Note: the PDK is modified. The flow below ran on ASAP7 with modified .lib files, in which the cells' delays, pin capacitances and power were randomly rescaled. The results are therefore not those of the original ASAP7. The other PDK files (.lef, .gds, wire RC) are unchanged.

$ cat src/rtl/fifo_pop_serializer_pkg.sv
// Shared types and line levels for the FIFO pop serializer.
// Imported by the serializer top and its bit timer.
package fifo_tx_pkg;

  typedef enum logic [2:0] {
    IDLE,
    WAIT,
    START,
    DATA,
    STOP
  } tx_state_e;

  localparam logic IDLE_LEVEL  = 1'b1;
  localparam logic START_LEVEL = 1'b0;
  localparam logic STOP_LEVEL  = 1'b1;

endpackage

$ cat src/rtl/fifo_pop_serializer_bit_timer.sv
// Baud counter for the serializer.
// tick marks the last cycle of each bit period.
module bit_timer
  import fifo_tx_pkg::*;
#(
  parameter int CLKS_PER_BIT = 4
) (
  input  logic clk,
  input  logic reset,
  input  logic clear,
  output logic tick,
  output logic tick_next
);

  localparam int CW = $clog2(CLKS_PER_BIT) + 1;
  localparam logic [CW-1:0] LAST = CW'(CLKS_PER_BIT - 1);

  logic [CW-1:0] baud_cnt;
  logic [CW-1:0] baud_cnt_d;

  // Count 0..CLKS_PER_BIT-1 and wrap; clear parks it at 0.
  always_comb begin
    baud_cnt_d = baud_cnt + CW'(1);
    if (clear || baud_cnt == LAST) begin
      baud_cnt_d = '0;
    end
  end

  assign tick      = (baud_cnt == LAST);
  assign tick_next = (baud_cnt_d == LAST);

  // Baud counter register.
  always_ff @(posedge clk or negedge reset) begin
    if (!reset) begin
      baud_cnt <= '0;
    end else begin
      baud_cnt <= baud_cnt_d;
    end
  end

endmodule

$ cat src/rtl/fifo_pop_serializer.sv
// FIFO read-side engine: pops one word per frame and sends it
// as start bit, WIDTH data bits LSB first, stop bit.
module fifo_pop_serializer
  import fifo_tx_pkg::*;
#(
  parameter int WIDTH        = 4,
  parameter int CLKS_PER_BIT = 4
) (
  input  logic             clk,
  input  logic             reset,
  input  logic             fifo_empty,
  input  logic [WIDTH-1:0] fifo_data,
  output logic             pop,
  input  logic             tx_en,
  output logic             serial_out,
  output logic             busy,
  output logic             frame_done
);

  localparam int BW = $clog2(WIDTH) + 1;
  localparam logic [BW-1:0] LAST_BIT = BW'(WIDTH - 1);

  tx_state_e state_q;
  tx_state_e state_d;

  logic [WIDTH-1:0] shift_q;
  logic [WIDTH-1:0] shift_d;
  logic [BW-1:0]    bit_q;
  logic [BW-1:0]    bit_d;

  logic pop_d;
  logic serial_d;
  logic busy_d;
  logic done_d;

  logic tick;
  logic tick_next;
  logic timer_clear;

  // Timer restarts so START always gets a full bit period.
  assign timer_clear = (state_q == IDLE) || (state_q == WAIT);

  bit_timer #(
    .CLKS_PER_BIT(CLKS_PER_BIT)
  ) u_bit_timer (
    .clk      (clk),
    .reset    (reset),
    .clear    (timer_clear),
    .tick     (tick),
    .tick_next(tick_next)
  );

  // State, shift register and bit counter registers.
  always_ff @(posedge clk or negedge reset) begin
    if (!reset) begin
      state_q <= IDLE;
      shift_q <= '0;
      bit_q   <= '0;
    end else begin
      state_q <= state_d;
      shift_q <= shift_d;
      bit_q   <= bit_d;
    end
  end

  // Next state plus shift/bit-count datapath.
  always_comb begin
    state_d = state_q;
    shift_d = shift_q;
    bit_d   = bit_q;
    unique case (state_q)
      IDLE: begin
        if (pop) state_d = WAIT;
      end
      WAIT: begin
        shift_d = fifo_data;
        bit_d   = '0;
        state_d = START;
      end
      START: begin
        if (tick) state_d = DATA;
      end
      DATA: begin
        if (tick) begin
          shift_d = shift_q >> 1;
          bit_d   = bit_q + BW'(1);
          if (bit_q == LAST_BIT) state_d = STOP;
        end
      end
      STOP: begin
        if (tick) state_d = IDLE;
      end
      default: state_d = IDLE;
    endcase
  end

  // Outputs are decoded from the coming state so the flops
  // line up with it; pop issues only from an idle cycle.
  always_comb begin
    pop_d    = (state_d == IDLE) && tx_en && !fifo_empty;
    busy_d   = (state_d != IDLE) || pop_d;
    done_d   = (state_d == STOP) && tick_next;
    serial_d = IDLE_LEVEL;
    unique case (state_d)
      START:   serial_d = START_LEVEL;
      DATA:    serial_d = shift_d[0];
      STOP:    serial_d = STOP_LEVEL;
      default: serial_d = IDLE_LEVEL;
    endcase
  end

  // Output registers.
  always_ff @(posedge clk or negedge reset) begin
    if (!reset) begin
      pop        <= 1'b0;
      serial_out <= IDLE_LEVEL;
      busy       <= 1'b0;
      frame_done <= 1'b0;
    end else begin
      pop        <= pop_d;
      serial_out <= serial_d;
      busy       <= busy_d;
      frame_done <= done_d;
    end
  end

endmodule

$ cat config.mk
export PLATFORM = asap7
export DESIGN_NAME = fifo_pop_serializer
export DESIGN_NICKNAME = d
export VERILOG_FILES = /design/src/rtl/fifo_pop_serializer_pkg.sv /design/src/rtl/fifo_pop_serializer_bit_timer.sv /design/src/rtl/fifo_pop_serializer.sv
export SDC_FILE = /design/constraint.sdc
export NUM_CORES = 1
export LEC_CHECK = 0
export BC_NLDM_LIB_FILES = /design/modified/asap7sc7p5t_AO_RVT_FF_nldm_211120.lib /design/modified/asap7sc7p5t_INVBUF_RVT_FF_nldm_220122.lib /design/modified/asap7sc7p5t_OA_RVT_FF_nldm_211120.lib /design/modified/asap7sc7p5t_SIMPLE_RVT_FF_nldm_211120.lib /design/modified/asap7sc7p5t_SEQ_RVT_FF_nldm_220123.lib
export BUFFER_PORTS_ARGS = -buffer_cell BUFx2_ASAP7_75t_R
export CAP_MARGIN = 5
export CORE_MARGIN = 1
export CORE_UTILIZATION = 46
export CORNER = BC
export CTS_CLUSTER_DIAMETER = 5
export CTS_CLUSTER_SIZE = 40
export DETAILED_ROUTE_END_ITERATION = 10
export GPL_TIMING_DRIVEN = 0
export HOLD_SLACK_MARGIN = 6.0
export PLACE_DENSITY = 0.7
export SLEW_MARGIN = 15
export SYNTH_ARGS = -nofsm -noshare
export SYNTH_HDL_FRONTEND = slang
export SYNTH_SLANG_ARGS = --single-unit
$ cat constraint.sdc
# times in ps, capacitances in fF
create_clock -name clk -period 150 [get_ports clk]
set_input_delay 15 -clock clk [delete_from_list [all_inputs] [get_ports clk]]
set_output_delay 15 -clock clk [all_outputs]
set_load 3 [all_outputs]
$ cat asap7_excerpts/config.mk
# Some lines of asap7/config.mk
# A value set with ?= is a default, which the design's own settings replace.
export DONT_USE_CELLS          = *x1p*_ASAP7* *xp*_ASAP7*
export DONT_USE_CELLS          += SDF* ICG*
export IO_PLACER_H             ?= M4
export IO_PLACER_V             ?= M5
export PLACE_DENSITY ?= 0.60
export MIN_ROUTING_LAYER       ?= M2
export MIN_CLK_ROUTING_LAYER   ?= M4
export MAX_ROUTING_LAYER       ?= M7
$ cat asap7_excerpts/tech.lef
# Some lines of asap7/lef/asap7_tech_1x_201209.lef
LAYER M2
  TYPE ROUTING ;
  DIRECTION HORIZONTAL ;
  WIDTH 0.018 ;
  PITCH 0.045 0.036 ;
END M2
LAYER M3
  TYPE ROUTING ;
  DIRECTION VERTICAL ;
  PITCH 0.036 ;
  WIDTH 0.018 ;
END M3
LAYER M4
  TYPE ROUTING ;
  DIRECTION HORIZONTAL ;
  PITCH 0.048 ;
  WIDTH 0.024 ;
END M4
LAYER M5
  TYPE ROUTING ;
  DIRECTION VERTICAL ;
  PITCH 0.048 ;
  WIDTH 0.024 ;
END M5
LAYER M6
  TYPE ROUTING ;
  DIRECTION HORIZONTAL ;
  PITCH 0.064 ;
  WIDTH 0.032 ;
END M6
LAYER M7
  TYPE ROUTING ;
  DIRECTION VERTICAL ;
  PITCH 0.064 ;
  WIDTH 0.032 ;
  TYPE ROUTING ;
  DIRECTION VERTICAL ;
END M7
# Some lines of asap7/lef/asap7sc7p5t_28_R_1x_220121a.lef
SITE asap7sc7p5t
  CLASS CORE ;
  SIZE 0.054 BY 0.270 ;
END asap7sc7p5t
$ cat asap7_excerpts/setRC.tcl
# Some lines of asap7/setRC.tcl
# Resistance in kohm and capacitance in fF, per um of wire. Final timing uses extracted values instead.
set_layer_rc -layer M2 -resistance 4.62311E-02 -capacitance 1.84542E-01
set_layer_rc -layer M3 -resistance 3.63251E-02 -capacitance 1.53955E-01
set_layer_rc -layer M4 -resistance 2.03083E-02 -capacitance 1.89434E-01
set_layer_rc -layer M5 -resistance 1.93005E-02 -capacitance 1.71593E-01
set_layer_rc -layer M6 -resistance 1.18619E-02 -capacitance 1.76146E-01
set_layer_rc -layer M7 -resistance 1.25311E-02 -capacitance 1.47030E-01
set_wire_rc -signal -resistance 3.23151E-02 -capacitance 1.73323E-01
set_wire_rc -clock -resistance 5.13971E-02 -capacitance 1.44549E-01
$ cat asap7_excerpts/modified/cells.lib
/* modified .lib: these are not the original PDK's values */
/* Excerpt of the modified library that the flow read. It holds, for a selection of cell families,
   the type with the most instances after synthesis (run 1). Some cells of the worst setup path
   after layout (run 1) are included. Some of that path's arcs have their delay table, with only the
   index points near the path's slews and loads. The other tables are samples, cut to their first
   index points. Units and nominal conditions, the same in each file, are given once. Other cells,
   attributes and tables are omitted. */
/* /design/modified/asap7sc7p5t_AO_RVT_FF_nldm_211120.lib (modified) */
library (asap7sc7p5t_AO_RVT_FF_nldm_211120) {
  delay_model : table_lookup;
  capacitive_load_unit (1,ff);
  leakage_power_unit : "1pW";
  time_unit : "1ps";
  voltage_unit : "1V";
  input_threshold_pct_fall : 50;
  input_threshold_pct_rise : 50;
  nom_voltage : 0.77;
  output_threshold_pct_fall : 50;
  output_threshold_pct_rise : 50;
  slew_lower_threshold_pct_fall : 10;
  slew_lower_threshold_pct_rise : 10;
  slew_upper_threshold_pct_fall : 90;
  slew_upper_threshold_pct_rise : 90;
  lu_table_template (delay_template_7x7_x1) {
    variable_1 : input_net_transition;
    variable_2 : total_output_net_capacitance;
  }
  cell (AO21x1_ASAP7_75t_R) {
    area : 0.08748;
    leakage_power () {
      value : 63.1516;
    }
    pin (Y) {
      direction : output;
      function : "(A1 * A2) + (B)";
      timing () {
        related_pin : "A1";
        timing_sense : positive_unate;
        timing_type : combinational;
        cell_rise (delay_template_7x7_x1) {
          index_1 ("5, 10, 20");
          index_2 ("0.72, 1.44, 2.88");
          values ( \
            "11.4441, 13.5553, 17.3368", \
            "12.259, 14.3736, 18.1501", \
            "13.6081, 15.7615, 19.5781" \
          );
        }
      }
    }
    pin (A1) {
      direction : input;
      capacitance : 0.682009;
    }
    pin (A2) {
      direction : input;
      capacitance : 0.69759;
    }
    pin (B) {
      direction : input;
      capacitance : 0.697909;
    }
  }
}
/* /design/modified/asap7sc7p5t_INVBUF_RVT_FF_nldm_220122.lib (modified) */
library (asap7sc7p5t_INVBUF_RVT_FF_nldm_211120) {
  lu_table_template (delay_template_7x7_x1) {
    variable_1 : input_net_transition;
    variable_2 : total_output_net_capacitance;
  }
  power_lut_template (power_template_7x7_x1) {
    variable_1 : input_transition_time;
    variable_2 : total_output_net_capacitance;
  }
  cell (BUFx3_ASAP7_75t_R) {
    area : 0.08748;
    leakage_power () {
      value : 136.988;
    }
    pin (Y) {
      direction : output;
      function : "A";
      timing () {
        related_pin : "A";
        timing_sense : positive_unate;
        timing_type : combinational;
        cell_rise (delay_template_7x7_x1) {
          index_1 ("5, 10, 20");
          index_2 ("1.44, 2.88, 5.76");
          values ( \
            "10.6712, 12.209, 14.875", \
            "12.0776, 13.5954, 16.2512", \
            "14.5595, 16.0954, 18.7628" \
          );
        }
      }
    }
    pin (A) {
      direction : input;
      capacitance : 0.561746;
    }
  }
  cell (INVx1_ASAP7_75t_R) {
    area : 0.04374;
    leakage_power () {
      value : 41.4226;
    }
    pin (Y) {
      direction : output;
      function : "!A";
      timing () {
        related_pin : "A";
        timing_sense : negative_unate;
        timing_type : combinational;
        cell_rise (delay_template_7x7_x1) {
          index_1 ("5, 10, 20");
          index_2 ("0.72, 1.44");
          values ( \
            "5.09658, 7.03448", \
            "6.54694, 8.68469", \
            "8.59948, 11.4391" \
          );
        }
      }
      internal_power () {
        related_pin : "A";
        rise_power (power_template_7x7_x1) {
          index_1 ("5, 10, 20");
          index_2 ("0.72, 1.44");
          values ( \
            "0.167042, 0.172038", \
            "0.160833, 0.163839", \
            "0.163002, 0.164177" \
          );
        }
      }
    }
    pin (A) {
      direction : input;
      capacitance : 0.656367;
    }
  }
}
/* /design/modified/asap7sc7p5t_OA_RVT_FF_nldm_211120.lib (modified) */
library (asap7sc7p5t_OA_RVT_FF_nldm_211120) {
  lu_table_template (delay_template_7x7_x1) {
    variable_1 : input_net_transition;
    variable_2 : total_output_net_capacitance;
  }
  power_lut_template (power_template_7x7_x1) {
    variable_1 : input_transition_time;
    variable_2 : total_output_net_capacitance;
  }
  cell (OAI21x1_ASAP7_75t_R) {
    area : 0.11664;
    leakage_power () {
      value : 82.4171;
    }
    pin (Y) {
      direction : output;
      function : "(!A1 * !A2) + (!B)";
      timing () {
        related_pin : "A1";
        timing_sense : negative_unate;
        timing_type : combinational;
        cell_rise (delay_template_7x7_x1) {
          index_1 ("5, 10, 20");
          index_2 ("0.72, 1.44");
          values ( \
            "6.78545, 8.49064", \
            "8.12527, 9.80371", \
            "10.3613, 12.4373" \
          );
        }
      }
      internal_power () {
        related_pin : "B";
        when : "(!A1 * A2)";
        rise_power (power_template_7x7_x1) {
          index_1 ("5, 10");
          index_2 ("0.72, 1.44");
          values ( \
            "0.65008, 0.66265", \
            "0.63502, 0.642605" \
          );
        }
      }
    }
    pin (A1) {
      direction : input;
      capacitance : 1.32595;
    }
    pin (A2) {
      direction : input;
      capacitance : 1.15444;
    }
    pin (B) {
      direction : input;
      capacitance : 1.47541;
    }
  }
}
/* /design/modified/asap7sc7p5t_SIMPLE_RVT_FF_nldm_211120.lib (modified) */
library (asap7sc7p5t_SIMPLE_RVT_FF_nldm_250407) {
  lu_table_template (delay_template_7x7) {
    variable_1 : input_net_transition;
    variable_2 : total_output_net_capacitance;
  }
  cell (AND2x2_ASAP7_75t_R) {
    area : 0.08748;
    cell_leakage_power : 105.098;
    leakage_power () {
      value : 105.098;
    }
    pin (Y) {
      direction : output;
      function : "(A * B)";
    }
    pin (A) {
      direction : input;
      capacitance : 0.559872;
    }
    pin (B) {
      direction : input;
      capacitance : 0.571241;
    }
  }
  cell (AND4x2_ASAP7_75t_R) {
    area : 0.11664;
    pin (Y) {
      direction : output;
      function : "(A * B * C * D)";
      timing () {
        related_pin : "A";
        timing_sense : positive_unate;
        timing_type : combinational;
        cell_rise (delay_template_7x7) {
          index_1 ("5, 10");
          index_2 ("1.44, 2.88");
          values ( \
            "29.3259, 33.3555", \
            "30.7726, 34.7977" \
          );
        }
      }
    }
    pin (A) {
      direction : input;
      capacitance : 0.65028;
    }
    pin (B) {
      direction : input;
      capacitance : 0.607506;
    }
    pin (C) {
      direction : input;
      capacitance : 0.605253;
    }
    pin (D) {
      direction : input;
      capacitance : 0.622807;
    }
  }
  cell (NAND2x1_ASAP7_75t_R) {
    area : 0.08748;
    cell_leakage_power : 56.9578;
    leakage_power () {
      value : 56.9578;
    }
    pin (Y) {
      direction : output;
      function : "(!A) + (!B)";
    }
    pin (A) {
      direction : input;
      capacitance : 1.08977;
    }
    pin (B) {
      direction : input;
      capacitance : 1.09136;
    }
  }
  cell (NAND2x2_ASAP7_75t_R) {
    area : 0.1458;
    pin (Y) {
      direction : output;
      function : "(!A) + (!B)";
      timing () {
        related_pin : "A";
        timing_sense : negative_unate;
        timing_type : combinational;
        cell_rise (delay_template_7x7) {
          index_1 ("10, 20, 40");
          index_2 ("1.44, 2.88, 5.76");
          values ( \
            "8.03981, 9.78551, 13.1751", \
            "10.5137, 12.6032, 16.1395", \
            "14.0846, 16.7719, 21.3833" \
          );
        }
      }
    }
    pin (A) {
      direction : input;
      capacitance : 2.12008;
    }
    pin (B) {
      direction : input;
      capacitance : 2.24398;
    }
  }
  cell (NOR2x1_ASAP7_75t_R) {
    area : 0.08748;
    cell_leakage_power : 32.5698;
    leakage_power () {
      value : 32.5698;
    }
    pin (Y) {
      direction : output;
      function : "(!A * !B)";
      timing () {
        related_pin : "A";
        timing_sense : negative_unate;
        timing_type : combinational;
        cell_rise (delay_template_7x7) {
          index_1 ("5, 10, 20");
          index_2 ("0.72, 1.44, 2.88");
          values ( \
            "6.0407, 7.72253, 11.012", \
            "7.12574, 8.86125, 12.1671", \
            "8.52362, 10.5928, 14.2662" \
          );
        }
      }
    }
    pin (A) {
      direction : input;
      capacitance : 0.838869;
    }
    pin (B) {
      direction : input;
      capacitance : 0.850226;
    }
  }
  cell (OR3x1_ASAP7_75t_R) {
    area : 0.08748;
    cell_leakage_power : 96.1048;
    leakage_power () {
      value : 96.1048;
    }
    pin (Y) {
      direction : output;
      function : "(A) + (B) + (C)";
    }
    pin (A) {
      direction : input;
      capacitance : 0.614473;
    }
    pin (B) {
      direction : input;
      capacitance : 0.576396;
    }
    pin (C) {
      direction : input;
      capacitance : 0.607492;
    }
  }
  cell (OR4x1_ASAP7_75t_R) {
    area : 0.10206;
    pin (Y) {
      direction : output;
      function : "(A) + (B) + (C) + (D)";
      timing () {
        related_pin : "B";
        timing_sense : positive_unate;
        timing_type : combinational;
        cell_fall (delay_template_7x7) {
          index_1 ("20, 40");
          index_2 ("0.72, 1.44, 2.88");
          values ( \
            "26.5579, 29.3976, 34.0537", \
            "30.3693, 33.3194, 38.0461" \
          );
        }
      }
    }
    pin (A) {
      direction : input;
      capacitance : 0.617514;
    }
    pin (B) {
      direction : input;
      capacitance : 0.576826;
    }
    pin (C) {
      direction : input;
      capacitance : 0.575594;
    }
    pin (D) {
      direction : input;
      capacitance : 0.592616;
    }
  }
  cell (OR4x2_ASAP7_75t_R) {
    area : 0.11664;
    pin (Y) {
      direction : output;
      function : "(A) + (B) + (C) + (D)";
      timing () {
        related_pin : "C";
        timing_sense : positive_unate;
        timing_type : combinational;
        cell_fall (delay_template_7x7) {
          index_1 ("10, 20");
          index_2 ("1.44, 2.88");
          values ( \
            "31.7222, 34.9654", \
            "33.4343, 36.6762" \
          );
        }
      }
    }
    pin (A) {
      direction : input;
      capacitance : 0.617536;
    }
    pin (B) {
      direction : input;
      capacitance : 0.577132;
    }
    pin (C) {
      direction : input;
      capacitance : 0.574982;
    }
    pin (D) {
      direction : input;
      capacitance : 0.591932;
    }
  }
  cell (TIEHIx1_ASAP7_75t_R) {
    area : 0.04374;
    cell_leakage_power : 0.743768;
    leakage_power () {
      value : 0.743768;
    }
    pin (H) {
      direction : output;
      function : "1";
    }
  }
  cell (XOR2x2_ASAP7_75t_R) {
    area : 0.16038;
    cell_leakage_power : 99.3636;
    leakage_power () {
      value : 99.3636;
    }
    pin (Y) {
      direction : output;
      function : "(A * !B) + (!A * B)";
      timing () {
        related_pin : "A";
        timing_sense : non_unate;
        timing_type : combinational;
        cell_rise (delay_template_7x7) {
          index_1 ("5, 10");
          index_2 ("1.44, 2.88, 5.76");
          values ( \
            "29.5733, 32.8831, 38.5173", \
            "31.4519, 34.7669, 40.4" \
          );
        }
      }
    }
    pin (A) {
      direction : input;
      capacitance : 0.716995;
    }
    pin (B) {
      direction : input;
      capacitance : 0.778853;
    }
  }
}
/* /design/modified/asap7sc7p5t_SEQ_RVT_FF_nldm_220123.lib (modified) */
library (asap7sc7p5t_SEQ_RVT_FF_nldm_220123) {
  lu_table_template (delay_template_7x7) {
    variable_1 : input_net_transition;
    variable_2 : total_output_net_capacitance;
  }
  power_lut_template (passive_power_template_7x1) {
    variable_1 : input_transition_time;
  }
  cell (DFFASRHQNx1_ASAP7_75t_R) {
    area : 0.37908;
    leakage_power () {
      value : 217.365;
    }
    pin (QN) {
      direction : output;
      function : "IQN";
      timing () {
        related_pin : "CLK";
        timing_sense : non_unate;
        timing_type : rising_edge;
        cell_fall (delay_template_7x7) {
          index_1 ("10, 20, 40");
          index_2 ("1.44, 2.88, 5.76");
          values ( \
            "37.7801, 43.465, 52.1324", \
            "40.2965, 45.9892, 54.657", \
            "44.0286, 49.713, 58.3879" \
          );
        }
      }
    }
    pin (CLK) {
      direction : input;
      capacitance : 0.39749;
      internal_power () {
        when : "(!D * !RESETN * !SETN * !QN)";
        rise_power (passive_power_template_7x1) {
          index_1 ("5, 10");
          values ( \
            "0.371295, 0.365923" \
          );
        }
      }
    }
    pin (D) {
      direction : input;
      capacitance : 0.492509;
    }
    pin (RESETN) {
      direction : input;
      capacitance : 0.634298;
    }
    pin (SETN) {
      direction : input;
      capacitance : 0.919923;
    }
    ff (IQN,IQNN) {
      clear : "!SETN";
      clocked_on : "CLK";
      next_state : "!D";
      preset : "!RESETN";
    }
  }
}
The following results are with the modified .lib, not the original.
==> Cells and area after synthesis (run 1), for the excerpt's cell types <==
{ "synth_cell_usage": {"columns": ["cell", "count", "area_um2"], "rows": [
  ["DFFASRHQNx1", 17, 6.444],
  ["INVx1", 12, 0.525],
  ["OAI21x1", 7, 0.816],
  ["NAND2x1", 6, 0.525],
  ["NOR2x1", 5, 0.437],
  ["OR3x1", 5, 0.437],
  ["AND2x2", 4, 0.350],
  ["OR4x1", 2, 0.204],
  ["AO21x1", 2, 0.175],
  ["BUFx3", 2, 0.175],
  ["XOR2x2", 1, 0.160],
  ["NAND2x2", 1, 0.146],
  ["AND4x2", 1, 0.117],
  ["OR4x2", 1, 0.117],
  ["TIEHIx1", 1, 0.044],
  ["other types (10)", 19, 1.910],
  ["total", 86, 12.583]
]} }

==> Cell delays on the worst setup path of the routed design (run 1) <==
Loads are pin plus wire capacitance. Wire resistance can move a delay away from a plain table lookup.
{ "layout_path_start": {"path_type": "register -> register", "launch_clk_at_ps": 27.3} }
{ "layout_path_arcs": {"columns": ["cell", "pins", "edges", "input_wire_delay_ps", "input_slew_ps", "load_cap_fF", "cell_delay_ps", "t_out_ps"], "rows": [
  ["DFFASRHQNx1", "CLK->QN", "rise->fall", 0.0, 16.3, 2.82, 44.7, 72.0],
  ["OR4x1", "B->Y", "fall->fall", 0.3, 24.2, 1.34, 29.8, 102.0],
  ["OR4x2", "C->Y", "fall->fall", 0.1, 13.2, 2.73, 35.1, 137.2],
  ["NAND2x2", "A->Y", "fall->rise", 0.2, 15.4, 1.48, 9.4, 146.8],
  ["AND4x2", "A->Y", "rise->rise", 0.1, 9.9, 0.59, 28.4, 175.3]
]} }
{ "layout_capture": {"arrival_time_ps": 175.3, "required_time_ps": 166.7, "setup_slack_ps": -8.6} }

The following results are with the modified .lib, not the original.
==> results.md, run 1 <==
Synth:
- By area, the combinational part of the netlist is dominated by simple AND/OR/NAND/NOR gates.
- The sequential fraction of the synthesis area is 51.2%.
- The area share of the leading cell type in the synthesized netlist is 51.2%.
- The fraction of the mapped netlist area in simple logic gates is 25.5%.
- The flip-flop and latch count after synthesis is 17.
- For this run, the number of Yosys warnings is 1.
- The number of different library cells used by synthesis comes to 25.
- In the post-synthesis netlist, the biggest area contributors are DFFASRHQNx1_ASAP7_75t_R 51%, OAI21x1_ASAP7_75t_R 6.5%, OA21x2_ASAP7_75t_R 4.9%, INVx1_ASAP7_75t_R 4.2%, NAND2x1_ASAP7_75t_R 4.2%.
- The biggest area contributor in the post-synthesis netlist is DFFASRHQNx1_ASAP7_75t_R.
- The leading register cell type out of synthesis is DFFASRHQNx1_ASAP7_75t_R.
- The synthesized instance count is 86.
- Summing the areas of all compound-gate instances in the mapped netlist gives 14.6% of the synthesized area.
- The parity-gate share of the synthesized area counting xor and xnor cells is 1.27%.
- After Yosys synthesis, full adders, half adders and majority gates account for 0% of the synthesized area.
- The fraction of registers with async set/reset is 100%.
- The average instance in the mapped netlist occupies 0.146 sq um.
- The cell area after synthesis is 12.6 sq um.

Clock network:
- The master cell of the clock root buffer is BUFx2_ASAP7_75t_R.
- Clock-pin slew was measured on the worst setup and hold paths at 17 ps.
- The TritonCTS sink count is 17.
- TritonCTS built the clock tree.
- The number of buffers created by CTS is 3.
- CTS built an H-tree with a depth of 1.
- No sink is reached through more buffers than the 2 on the longest clock path.
- The clock insertion delay at the later pin of the skew report is 27 ps.

Worst hold path:
- The min-delay analysis places its worst path in the category in2reg.
- Counting instances, the worst hold path has a depth of 4.
- The endpoint of the worst hold-timing path is shift_q[2].
- The launch point of the worst hold path is fifo_data[2].

Power:
- Across the VDD grid, the largest voltage drop is 21.5 mV.
- Dividing total power by cell area gives a power density of 48,000 nW/um^2.
- The analysis attributes to cell leakage a power of 9.72 nW.

Place:
- The post-place setup slack is -17.0 ps.
- In this run, placement finished with an instance count of 151.
- Input and output buffers added on the ports amount to 11.
- Detailed placement ended at an HPWL of 145 um.
- The placer congestion estimate is 0.459.

Drt:
- Once detail routing completed, the nets flagged for antenna violations numbered 0.
- The DRC violation total after the first TritonRoute iteration is 37.
- The number of vias per cell after detailed routing is 5.07.
- The first-pass iteration count of the detailed router is 2.
- The wire length reported by the detailed router is 200 um.
- The M4 layer wire length in the routed design is 11 um.
- The average wire length per cell after detail routing is 1.14 um.
- The M2 wire length is 76 um.
- In the routed design, unresolved DRC markers number 0.
- The overall via count from detail_route is 888.
- Wire segments on M3 add up to 104 um in the final route.

Critical path:
- The endpoint of the worst register-to-register path is frame_done.
- The worst setup path is of the reg2reg kind.
- The number of cells on the worst reg-to-reg path is 4.
- Setup slack on the worst reg-to-reg path comes out at -9 ps.
- STA classifies the critical path endpoint as a register.
- In this run the critical register-to-register path is launched from u_bit_timer.baud_cnt[0].
- STA classifies the critical path startpoint as a register.
- Walking the worst path, the cells encountered are OR4x1 -> OR4x2 -> NAND2x2 -> AND4x2.
- Along the worst path, the maximum fanout reaches 4.
- The master of the slowest instance on the critical path is DFFASRHQNx1_ASAP7_75t_R.
- Data on the critical path arrives at its endpoint at 175 ps.
- The data required time at the worst endpoint is 167 ps.
- The stage delay of the slowest cell on the critical path is 45 ps.

Timing:
- The final period utilization is 106%.
- The total count of max-transition violations in the final report is 0.
- Setup slack on the critical path of the routed design comes to -8.62 ps.
- The shortest clock period the worst path allows after layout is 159 ps.
- The worst setup skew after layout is 1.79 ps.
- The final count of hold timing violations was 0.
- The worst slew slack as a fraction of its limit is 87.0%.
- At the pin with the least slew margin, the transition time is 41.7 ps.
- Hold is met by 7.86 ps.
- Setup repair after global routing could not meet its margin everywhere.
- Based on the critical path, the design can be clocked at up to 6300 MHz.
- Setup violations remaining at the end of the flow were counted as 6.

Status:
- The run finished, with violations left.
- The final reports fail on setup timing.

Global route:
- The global-route total usage across every layer is 5.16%.
- Entering global routing, the biggest net connects 18 pins.
- The via count of the first global-routing pass came to 869.
- The total congestion overflow is 0.
- The first global-routing pass estimated 346 um of wire.

Floorplanning:
- The die area is 52.3 sq um.
- The initial cell density of the core is 47.3%.
- The horizontal die dimension is 7.23 um.
- The region available for standard cell placement spans 26.6 sq um.
- The floorplan has 19 rows.
- The count of pins on the block boundary is 12.
- The die is 7.23 um tall.

Layout:
- The number of antenna repair diodes is 0.
- The net total in the final layout is 146.
- The final cell count without fillers is 175.
- The filler cells instantiated in the layout total 148.
- The leading cell type in the layout, fill and taps excluded is BUFx2_ASAP7_75t_R.
- The area growth from synthesis to layout is 38.2%.
- The fraction of final layout cells with drive strength greater than 1 is 41.6%.
- Once layout is complete, the utilization of the core stands at 65.4%.
- The library cells used most frequently in the layout, excluding fill and tap cells, are 21 x BUFx2_ASAP7_75t_R, 17 x DFFASRHQNx1_ASAP7_75t_R, 17 x TIEHIx1_ASAP7_75t_R.

Run:
- The max-capacitance violation count is 0.
## final cells by class
class	count	area [sq um]	area share, %
tie	17	0.744	4.27
sequential	17	6.44	37.0
tap	38	1.11	6.37
multi-input combinational	51	5.32	30.6
timing repair buffer	31	2.58	14.8
clock buffer	4	0.292	1.68
inverter	14	0.642	3.69
buffer	3	0.262	1.51
## power breakdown
part           leakage [nW]  internal [W]  switching [W]  total (W)
registers              2.16      0.000251      0.0000402   0.000291
logic                  7.38      0.000289       0.000175   0.000465
clock network         0.183     0.0000366      0.0000418  0.0000784
## layer usage
metal  GRT usage (%)  share of wire (%)
M5              2.08                3.5
M3              10.9                 52
M4              1.38                5.5
M7                 0                  0
M6                 0                  0
M2              10.8                 38
## repair_timing
item	in CTS	in global routing
pin swaps	11	7
resized for setup	4	0
setup endpoints to repair	6	8
setup buffers	10	4
hold buffers	6	0
endpoints found under the hold margin	20	0
## Yosys cell counts (all sizes together) (2+ instances only)
library cell and n:
DFFASRHQN 17, INV 14, NAND2 7, OAI21 7
OA21 6, NOR2 5, OR3 5, AND2 4
AND3 4, BUF 3, OR4 3, AO21 2
## worst max-delay path: cells and delay by family, from the launching register on
family | cells | cell delay, ps
DFF | 1 | 45
and+or+nand+nor | 4 | 103
## through the flow
step	power [W]	cell area, sq um	TNS [ps]
6_report	0.000834	17.4	-19.3
4_1_cts	0.000805	17.0	-19.0
2_1_floorplan	0.000617	13.3	-24.2
3_3_place_gp	0.000654	15.2	-47.6
3_5_place_dp	0.000657	15.2	-50.1
5_1_grt	0.000861	17.4	-42.8
## flip-flops by register name (all words and copies together), names as in the netlist
signal                count
frame_done                1
state_q                   3
shift_q                   4
pop                       1
bit_q                     3
u_bit_timer.baud_cnt      3
busy                      1
serial_out                1
## kinds of logic (layout without fill, tap and decap cells)
kind of cell | count (synthesis) | after routing
AND/OR/NAND/NOR | 33 | 33
AO/OA/AOI/OAI | 17 | 17
flip-flops | 17 | 17
buffers and inverters | 17 | 52
other | 1 | 17
XOR/XNOR | 1 | 1
## worst max path at each step
stage | start | endpoint | slack, ps | cells after the start
2_1_floorplan | u_bit_timer.baud_cnt[2] | frame_done | -11 | 5
3_3_place_gp | u_bit_timer.baud_cnt[0] | frame_done | -16 | 4
3_5_place_dp | u_bit_timer.baud_cnt[0] | frame_done | -17 | 4
4_1_cts | u_bit_timer.baud_cnt[0] | frame_done | -8 | 4
5_1_grt | u_bit_timer.baud_cnt[2] | frame_done | -12 | 5
6_report | u_bit_timer.baud_cnt[0] | frame_done | -9 | 4
Note: power is estimated with default switching activity, not from simulation.
==> run 2: changes to the inputs <==
--- a/config.mk
+++ b/config.mk
@@ -14,10 +14,14 @@
 export CTS_CLUSTER_DIAMETER = 5
 export CTS_CLUSTER_SIZE = 40
 export DETAILED_ROUTE_END_ITERATION = 10
+export GPL_ROUTABILITY_DRIVEN = 0
 export GPL_TIMING_DRIVEN = 0
 export HOLD_SLACK_MARGIN = 6.0
 export PLACE_DENSITY = 0.7
+export SETUP_SLACK_MARGIN = 40.0
 export SLEW_MARGIN = 15
 export SYNTH_ARGS = -nofsm -noshare
 export SYNTH_HDL_FRONTEND = slang
+export SYNTH_HIERARCHICAL = 1
+export SYNTH_MINIMUM_KEEP_SIZE = 0
 export SYNTH_SLANG_ARGS = --single-unit
The following results are with the modified .lib, not the original.
==> run 2 against run 1 <==
Net effect: the run still ends with setup timing unresolved; worst hold slack better by 1.7 ps; combinational power up 44%; sequential power up 6%; sequential share of layout area down 2.1 points; flip-flop and latch count unchanged; setup slack worse by 29 ps; die area up 1.3%; cell count up 6.3%; routed wire length up 20%; synthesized cell count up 3.5%; clock power up 3.6%; critical path type unchanged; highest routed layer unchanged.
==> results.md, run 2 <==
Critical path:
- The worst register-to-register path begins at u_bit_timer/baud_cnt[1].
- The setup slack on the worst flop-to-flop path was -37 ps (-29 ps).
- The end point of the critical path is frame_done.
- The most critical setup path has its startpoint at u_bit_timer/baud_cnt[1].
- The depth of the most critical reg-to-reg path is 8 (+4).
- By startpoint and endpoint, the worst setup path is classified as reg2reg.
- In this run the critical register-to-register path is captured at frame_done.
- The maximum fanout along the worst path is 3 (-1).
- The critical path endpoint category is a register.
- The nature of the critical path startpoint is a register.
- The data required time at the worst endpoint is 169 ps (+2 ps).
- The data arrival at the endpoint of the critical path is 206 ps (+31 ps).

Place:
- The post-place setup slack was -51.7 ps (-34.7 ps).
- The number of port buffers is 11 (unchanged).
- The post-detailed-placement half-perimeter wirelength is 151 um (+3.6%).

Timing:
- The final count of hold timing violations is 0 (unchanged).
- Setup repair after global routing could not meet its margin everywhere.
- The shortest clock period the worst path allows after layout was 187 ps (+28.9 ps).
- The total count of max-transition violations in the final report is 0 (unchanged).
- The final period utilization came to 125% (+19 points).
- The final-report setup violation count came to 14 (+8).
- The fmax is 5330 MHz (-15%).
- The worst slew slack as a fraction of its limit is 86.2% (-0.76 points).
- The worst setup skew after layout is 2.46 ps (+0.669 ps).
- The transition time at the pin with the least slew margin is 44.1 ps (+2.42 ps).
- The worst hold slack after final layout is 9.59 ps (+1.73 ps).
- The aggregate negative setup slack was -308 ps (-289 ps).
- The final worst-path setup slack is -37.5 ps (-28.9 ps).

Power:
- The highest ir drop seen on vdd is 22.1 mV (+2.5%).
- The proportion of power drawn by flip-flops and latches is 29.1% (-5.8 points).
- The logic gate share of total power is 63.2% (+7.5 points).
- The part of the total power dissipated in the clock network was 7.7% (-1.7 points).
- The leakage power figure is 11.2 nW (+15%).
- The internal power is 0.000723 W (+25%).
- The switching part of the total is 31.9% (+1.0 points).
- The power density over the cells came to 57,600 nW/um^2 (+20%).
- The net switching power of the design is 0.000339 W (+32%).

Drt:
- The remaining routing DRC violations was 0 (unchanged).
- The DRC violation total after the first TritonRoute iteration is 6 (-84%).
- The wire length reported by the detailed router is 240 um (+20%).
- The number of vias per cell after detailed routing came to 5.20 (+2.6%).
- The first-pass iteration count of the detailed router came to 2 (unchanged).
- The average wire length per cell after detail routing is 1.29 um (+13%).
- The overall via count from detail_route is 968 (+9.0%).
- The number of nets with antenna violations after routing is 0 (unchanged).

Layout:
- The post-synthesis to final-layout area growth is 43.9%.
- The number of antenna repair diodes is 0 (unchanged).
- The flip-flop count of the largest register after layout is 4 (unchanged).
- The area occupied by registers is 6.44 sq um (unchanged).
- The fraction of final layout cells with drive strength greater than 1 came to 45.9% (+4.3 points).
- The layout filler cell count came to 141 (-4.7%).
- Leaving out fill and tap cells, the most frequent cells in the layout are 21 x BUFx2_ASAP7_75t_R, 21 x BUFx3_ASAP7_75t_R, 17 x DFFASRHQNx1_ASAP7_75t_R, 17 x TIEHIx1_ASAP7_75t_R, 16 x INVx1_ASAP7_75t_R.
- More flip-flops sit in one register than any other, and that register is shift_q.
- The multi-input combinational cell area is 4.96 sq um (-6.8%).
- The final core utilization is 68.6% (+3.2 points).
- The net total in the final layout is 157 (+7.5%).

Synth:
- Summed over all instances, the cell type with the most area after synthesis is DFFASRHQNx1_ASAP7_75t_R.
- The sequential fraction of the synthesis area is 50.3% (-0.93 points).
- The synthesized instance count is 89 (+3.5%).
- The mean instance size in the synthesized netlist was 0.144 sq um (-1.6%).
- For this run, the leading register cell type out of synthesis is DFFASRHQNx1_ASAP7_75t_R.
- The fraction of registers with async set/reset was 100% (unchanged).
- The flip-flop and latch count after synthesis was 17 (unchanged).
- The cell area after synthesis is 12.8 sq um (+1.9%).
- The area share of the leading cell type in the synthesized netlist is 50.3% (-0.93 points).
- The number of distinct library cells after synthesis is 29 (+16%).
- The cell with the most instances after synthesis is DFFASRHQNx1_ASAP7_75t_R.
- The commonest cells after synthesis are 17 x DFFASRHQNx1_ASAP7_75t_R, 16 x INVx1_ASAP7_75t_R, 7 x AND3x1_ASAP7_75t_R, 7 x AO21x1_ASAP7_75t_R.
- The number of warnings issued by yosys is 33 (+32).
- In the post-synthesis netlist, the biggest area contributors are DFFASRHQNx1_ASAP7_75t_R 50%, INVx1_ASAP7_75t_R 5.5%, AND3x1_ASAP7_75t_R 4.8%, AO21x1_ASAP7_75t_R 4.8%, AND2x2_ASAP7_75t_R 2.7%.

Global route:
- The global-route total usage across every layer was 6.02% (+0.86 points).
- The total congestion overflow was 0 (unchanged).
- The wire length of the first global-routing pass is 392 um (+13%).
- The via count of the first global-routing pass is 964 (+11%).
- The maximum number of pins on one net before global-route repair is 18 (unchanged).

Clock network:
- The clock-pin slew on the worst setup and hold paths is 18 ps (about the same).
- The clock insertion delay at the later pin of the skew report is 28 ps (about the same).
- The TritonCTS sink count is 17 (unchanged).
- The CTS tree is built.
- The number of buffers created by CTS is 3 (unchanged).
- The master cell of the clock root buffer is BUFx2_ASAP7_75t_R.
- The number of H-tree levels is 1 (unchanged).
- The maximum buffer depth of the clock tree is 2 (unchanged).

Floorplanning:
- The number of core rows came to 19 (unchanged).
- The die boundary height is 7.28 um (+0.66%).
- The horizontal die dimension is 7.28 um (+0.66%).
- The initial cell density of the core is 47.7% (+0.38 points).
- The core region area was 26.9 sq um (+1.0%).
- The die area is 53.0 sq um (+1.3%).
- The count of pins on the block boundary came to 12 (unchanged).

Status:
- The checks that failed: setup timing.
- The run finished, with violations left.

Worst hold path:
- The tightest min-delay check is of the in2reg type.
- The launch point of the worst hold path is tx_en.

Run:
- The max-capacitance violation count came to 0 (unchanged).
==> run 2: changes by cell type in the layout (fill, tap and decap cells not counted), moves of 4 or more <==
cell / change
AND2x4_ASAP7_75t_R: +4
AND3x1_ASAP7_75t_R: +4
AO21x1_ASAP7_75t_R: +4
BUFx3_ASAP7_75t_R: +6
INVx1_ASAP7_75t_R: +4
NOR2x1_ASAP7_75t_R: -5
OA21x2_ASAP7_75t_R: -4
OAI21x1_ASAP7_75t_R: -5
OR3x1_ASAP7_75t_R: -4
==> run 2: cell families (layout without fill, tap and decap cells) <==
kind of cell / after synthesis / in the layout / share of synthesized area (%)
xor+xnor: 1 / 1 / 1.37
buf+inv: 25 / 69 / 11.4
simple gates: 24 / 24 / 18.7
other cells: 2 / 17 / 0.683
compound gates: 20 / 20 / 17.6
flops: 17 / 17 / 50.3
==> run 2: worst max-delay path: stages (launching register included) <==
cell and delay, ps:
DFFASRHQNx1_ASAP7_75t_R 42, INVx2_ASAP7_75t_R 8, AND3x1_ASAP7_75t_R 23, BUFx6f_ASAP7_75t_R 13, INVx3_ASAP7_75t_R 4, OR4x1_ASAP7_75t_R 27, OR3x2_ASAP7_75t_R 30, OAI21x1_ASAP7_75t_R 12
AND2x4_ASAP7_75t_R 18
==> run 2: how the worst min path moves through the flow <==
stage                 endpoint  slack, ps  cells after the start
floorplan           serial_out         -8                      0
global placement    shift_q[0]         21                      1
detailed placement  shift_q[0]         21                      1
CTS                        pop          8                      3
global route        shift_q[3]          8                      3
finish                    busy         10                      3
==> run 2: what timing repair did <==
item | CTS | global route
endpoints found under the setup margin | 17 | 18
gates resized for setup | 0 | 9
gates cloned | 0 | 1
setup buffers | 15 | 6
hold buffers | 7 | 0
endpoints found under the hold margin | 22 | 0
pin swaps | 6 | 11
==> run 2: through the flow <==
stage	instance area [sq um]	power (W)	instances
6_report	18.4	0.00106	186
5_1_grt	18.4	0.00109	186
4_1_cts	17.6	0.000973	179
3_5_place_dp	15.5	0.000815	153
3_3_place_gp	15.5	0.000809	153
2_1_floorplan	13.5	0.000762	104
==> run 2: cell type report <==
type | instances | share of cell area, %
Inverter | 22 | 5.93
Tap cell | 38 | 6.01
Buffer | 3 | 2.37
Tie cell | 17 | 4.03
Timing Repair Buffer | 40 | 18.3
Clock buffer | 4 | 1.58
Sequential cell | 17 | 34.9
Multi-Input combinational cell | 45 | 26.9
==> run 2: metal layers <==
layer	up-vias	track usage (%)	part of all wire [%]	routed length (um)
M7	-	0	0	0
M6	0	0	0	0
M5	0	2.49	3.3	8
M4	10	1.71	8.3	20
M3	49	13.3	53	126
M2	520	11.9	35	85
M1	389	-	-	-
==> run 2: power groups by stage <==
stage / Sequential (W) / Clock, W / Combinational, W
after floorplan: 0.000323 / 0 / 0.000440
after global placement: 0.000328 / 0 / 0.000482
after detailed placement: 0.000328 / 0 / 0.000486
after CTS: 0.000308 / 0.0000823 / 0.000582
after global routing: 0.000312 / 0.0000888 / 0.000692
final: 0.000309 / 0.0000812 / 0.000671
==> run 3: changes to the inputs <==
--- a/config.mk
+++ b/config.mk
@@ -25,3 +25,4 @@
 export SYNTH_HIERARCHICAL = 1
 export SYNTH_MINIMUM_KEEP_SIZE = 0
 export SYNTH_SLANG_ARGS = --single-unit
+export TNS_END_PERCENT = 20
The following results are with the modified .lib, not the original.
==> run 3 against run 2 <==
Net effect: the run still ends with setup timing unresolved; clock skew about the same; fmax is 0.99% higher; core utilization shrank 4.6 points; first-iteration DRC count up 130%; die area did not move; sequential power increased by 2%; flip-flop and latch count did not move; routed wire length is 14% lower; setup slack better by 1.8 ps; cell count fell by 6.5%.
==> results.md, run 3 (same netlist as run 2, synthesis figures left out) <==
Place:
- The cell count after placement was 153 (unchanged).
- The post-detailed-placement half-perimeter wirelength is 147 um (-2.4%).
- The post-placement cell area is 15.4 sq um (-0.47%).
- The number of port buffers is 11 (unchanged).
- The post-place setup slack is -52.7 ps (-0.963 ps).

Timing:
- The shortest clock period the worst path allows after layout was 186 ps (-1.84 ps).
- The total count of max-transition violations in the final report was 0 (unchanged).
- The worst hold slack after final layout is 9.33 ps (-0.256 ps).
- The fmax is 5390 MHz (+0.99%).
- The worst setup skew after layout is 2.43 ps (-0.0334 ps).
- The aggregate negative setup slack is -258 ps (+50.3 ps).
- The final-report setup violation count is 14 (unchanged).
- Setup repair after global routing could not meet its margin everywhere.
- The worst slew slack as a fraction of its limit is 86.5% (+0.25 points).
- The final count of hold timing violations is 0 (unchanged).
- The transition time at the pin with the least slew margin is 43.3 ps (-0.814 ps).
- The final worst-path setup slack came to -35.6 ps (+1.84 ps).
- The final period utilization came to 124% (-1.2 points).

Critical path:
- The stage delay of the slowest cell on the critical path came to 42 ps (about the same).
- STA classifies the critical path startpoint as a register.
- The path type of the worst setup path is reg2reg.
- On the critical path the largest part of the delay comes from simple AND/OR/NAND/NOR gates.
- The setup slack on the worst flop-to-flop path is -36 ps (+2 ps).
- The critical path endpoint category is a register.
- The slowest stage of the critical path belongs to the cell DFFASRHQNx1_ASAP7_75t_R.
- The count of buffer and inverter cells on the critical path is 3 (unchanged).
- The data arrival at the endpoint of the critical path is 204 ps (-2 ps).
- The data required time at the worst endpoint is 169 ps (about the same).
- The maximum fanout along the worst path is 3 (unchanged).
- Walking the worst path, the cells encountered are INVx2 -> AND3x1 -> BUFx6f -> INVx3 -> OR4x1 -> OR3x2 -> OAI21x1 -> AND2x4.

Drt:
- The routed wire length on M3 is 106 um (-16%).
- The M4 layer wire length in the routed design is 15 um (-25%).
- The first-pass iteration count of the detailed router was 2 (unchanged).
- The DRC violation total after the first TritonRoute iteration is 14 (+8).
- The wire length reported by the detailed router is 206 um (-14%).
- The overall via count from detail_route is 920 (-5.0%).
- The number of vias per cell after detailed routing is 5.29 (+1.6%).
- The M2 wire length is 77 um (-9.4%).
- The number of nets with antenna violations after routing came to 0 (unchanged).
- The remaining routing DRC violations is 0 (unchanged).
- The average wire length per cell after detail routing is 1.18 um (-8.2%).

Layout:
- The leading cell type in the layout, fill and taps excluded is BUFx2_ASAP7_75t_R.
- The number of antenna repair diodes is 0 (unchanged).
- The final cell count without fillers is 174 (-6.5%).
- The area of all placed cells without fillers is 17.2 sq um (-6.6%).
- More flip-flops sit in one register than any other, and that register is shift_q.
- The net total in the final layout is 145 (-7.6%).
- The fraction of final layout cells with drive strength greater than 1 is 41.2% (-4.8 points).
- Leaving out fill and tap cells, the most frequent cells in the layout are 21 x BUFx2_ASAP7_75t_R, 17 x DFFASRHQNx1_ASAP7_75t_R, 17 x TIEHIx1_ASAP7_75t_R.
- The post-synthesis to final-layout area growth is 34.4%.
- The flip-flop count of the largest register after layout was 4 (unchanged).
- The layout filler cell count is 147 (+4.3%).

Floorplanning:
- The number of core rows is 19 (unchanged).
- The count of pins on the block boundary was 12 (unchanged).
- The initial cell density of the core was 47.7% (unchanged).
- The horizontal die dimension is 7.28 um (unchanged).
- The die area is 53.0 sq um (unchanged).
- The die boundary height is 7.28 um (unchanged).
- The core region area was 26.9 sq um (unchanged).

Clock network:
- The number of buffers created by CTS is 3 (unchanged).
- The clock insertion delay at the later pin of the skew report came to 29 ps (about the same).
- The clock-pin slew on the worst setup and hold paths is 18 ps (about the same).
- The TritonCTS sink count is 17 (unchanged).
- TritonCTS built the clock tree.
- The maximum buffer depth of the clock tree is 2 (unchanged).
- The number of H-tree levels is 1 (unchanged).
- The master cell of the clock root buffer is BUFx2_ASAP7_75t_R.

Status:
- The flow ran to the end, but the final reports show violations.
- The final reports fail on setup timing.

Worst hold path:
- The path class of the tightest hold or removal check is in2async.

Power:
- The highest ir drop seen on vdd is 22.5 mV (+1.7%).
- The power density over the cells is 55,600 nW/um^2 (-3.5%).
- The leakage power figure is 9.44 nW (-15%).

Global route:
- The global-route total usage across every layer was 5.68% (-0.34 points).
- The total congestion overflow was 0 (unchanged).
- The wire length of the first global-routing pass is 368 um (-6.1%).
- The via count of the first global-routing pass came to 886 (-8.1%).
- The maximum number of pins on one net before global-route repair was 18 (unchanged).

Run:
- The max-capacitance violation count is 0 (unchanged).
## run 3: cell types whose count changed in the layout (fill, tap and decap cells not counted)
cell / change
AND3x2_ASAP7_75t_R: -1
AND3x4_ASAP7_75t_R: +1
AND2x2_ASAP7_75t_R: +2
AND2x4_ASAP7_75t_R: -2
INVx2_ASAP7_75t_R: +2
BUFx6f_ASAP7_75t_R: -2
BUFx3_ASAP7_75t_R: -11
INVx3_ASAP7_75t_R: -1
## run 3: path summary, 6_finish.rpt
path | cells after the start | to | startpoint
min in group clk | 3 | shift_q[3] | fifo_data[3]
setup / recovery | 8 | frame_done | u_bit_timer/baud_cnt[1]
hold reg to reg | 1 | bit_q[2] | bit_q[2]
setup reg to reg | 8 | frame_done | u_bit_timer/baud_cnt[1]
hold / removal | 3 | shift_q[2] | reset
max in group asynchronous | 3 | serial_out | reset
## run 3: per-stage QoR
stage / total power (W) / util (%)
finish: 0.000957 / 64.1
global route: 0.000990 / 64.1
global placement: 0.000805 / 57.2
CTS: 0.000949 / 63.4
detailed placement: 0.000811 / 57.2
floorplan: 0.000758 / -
## run 3: power by group
group | internal, W | switching, W
logic | 0.000337 | 0.000228
registers | 0.000270 | 0.0000442
clock network | 0.0000302 | 0.0000466
## run 3: timing repair
item                       in CTS  in global routing
gates resized for setup         4                  1
cloned                          0                  0
setup endpoints to repair      17                 18
hold endpoints to repair       22                  1
pin swaps                       5                  6
hold buffers                    7                  1
setup buffers                   8                  1
## run 3: final cells by class
cell class | count | area, sq um | share of cell area, %
Buffer | 3 | 0.437 | 2.54
Tie cell | 17 | 0.744 | 4.32
Inverter | 22 | 1.08 | 6.27
Timing Repair Buffer | 28 | 2.19 | 12.7
Clock buffer | 3 | 0.219 | 1.27
Clock inverter | 1 | 0.0583 | 0.339
Tap cell | 38 | 1.11 | 6.44
Multi-Input combinational cell | 45 | 4.94 | 28.7
Sequential cell | 17 | 6.44 | 37.4
## run 3: routing by layer
layer  vias up  share of wire (%)  global-route usage, %
M1         365                  -                      -
M2         506                 37                   11.7
M3          39                 51                   11.5
M4          10                7.3                   2.76
M5           0                3.4                   2.08
M6           0                  0                      0
M7           -                  0                      0
## run 3: worst min-delay path: cells and delay by family
kind / cells / cell delay, ps
buffers and inverters: 3 / 43
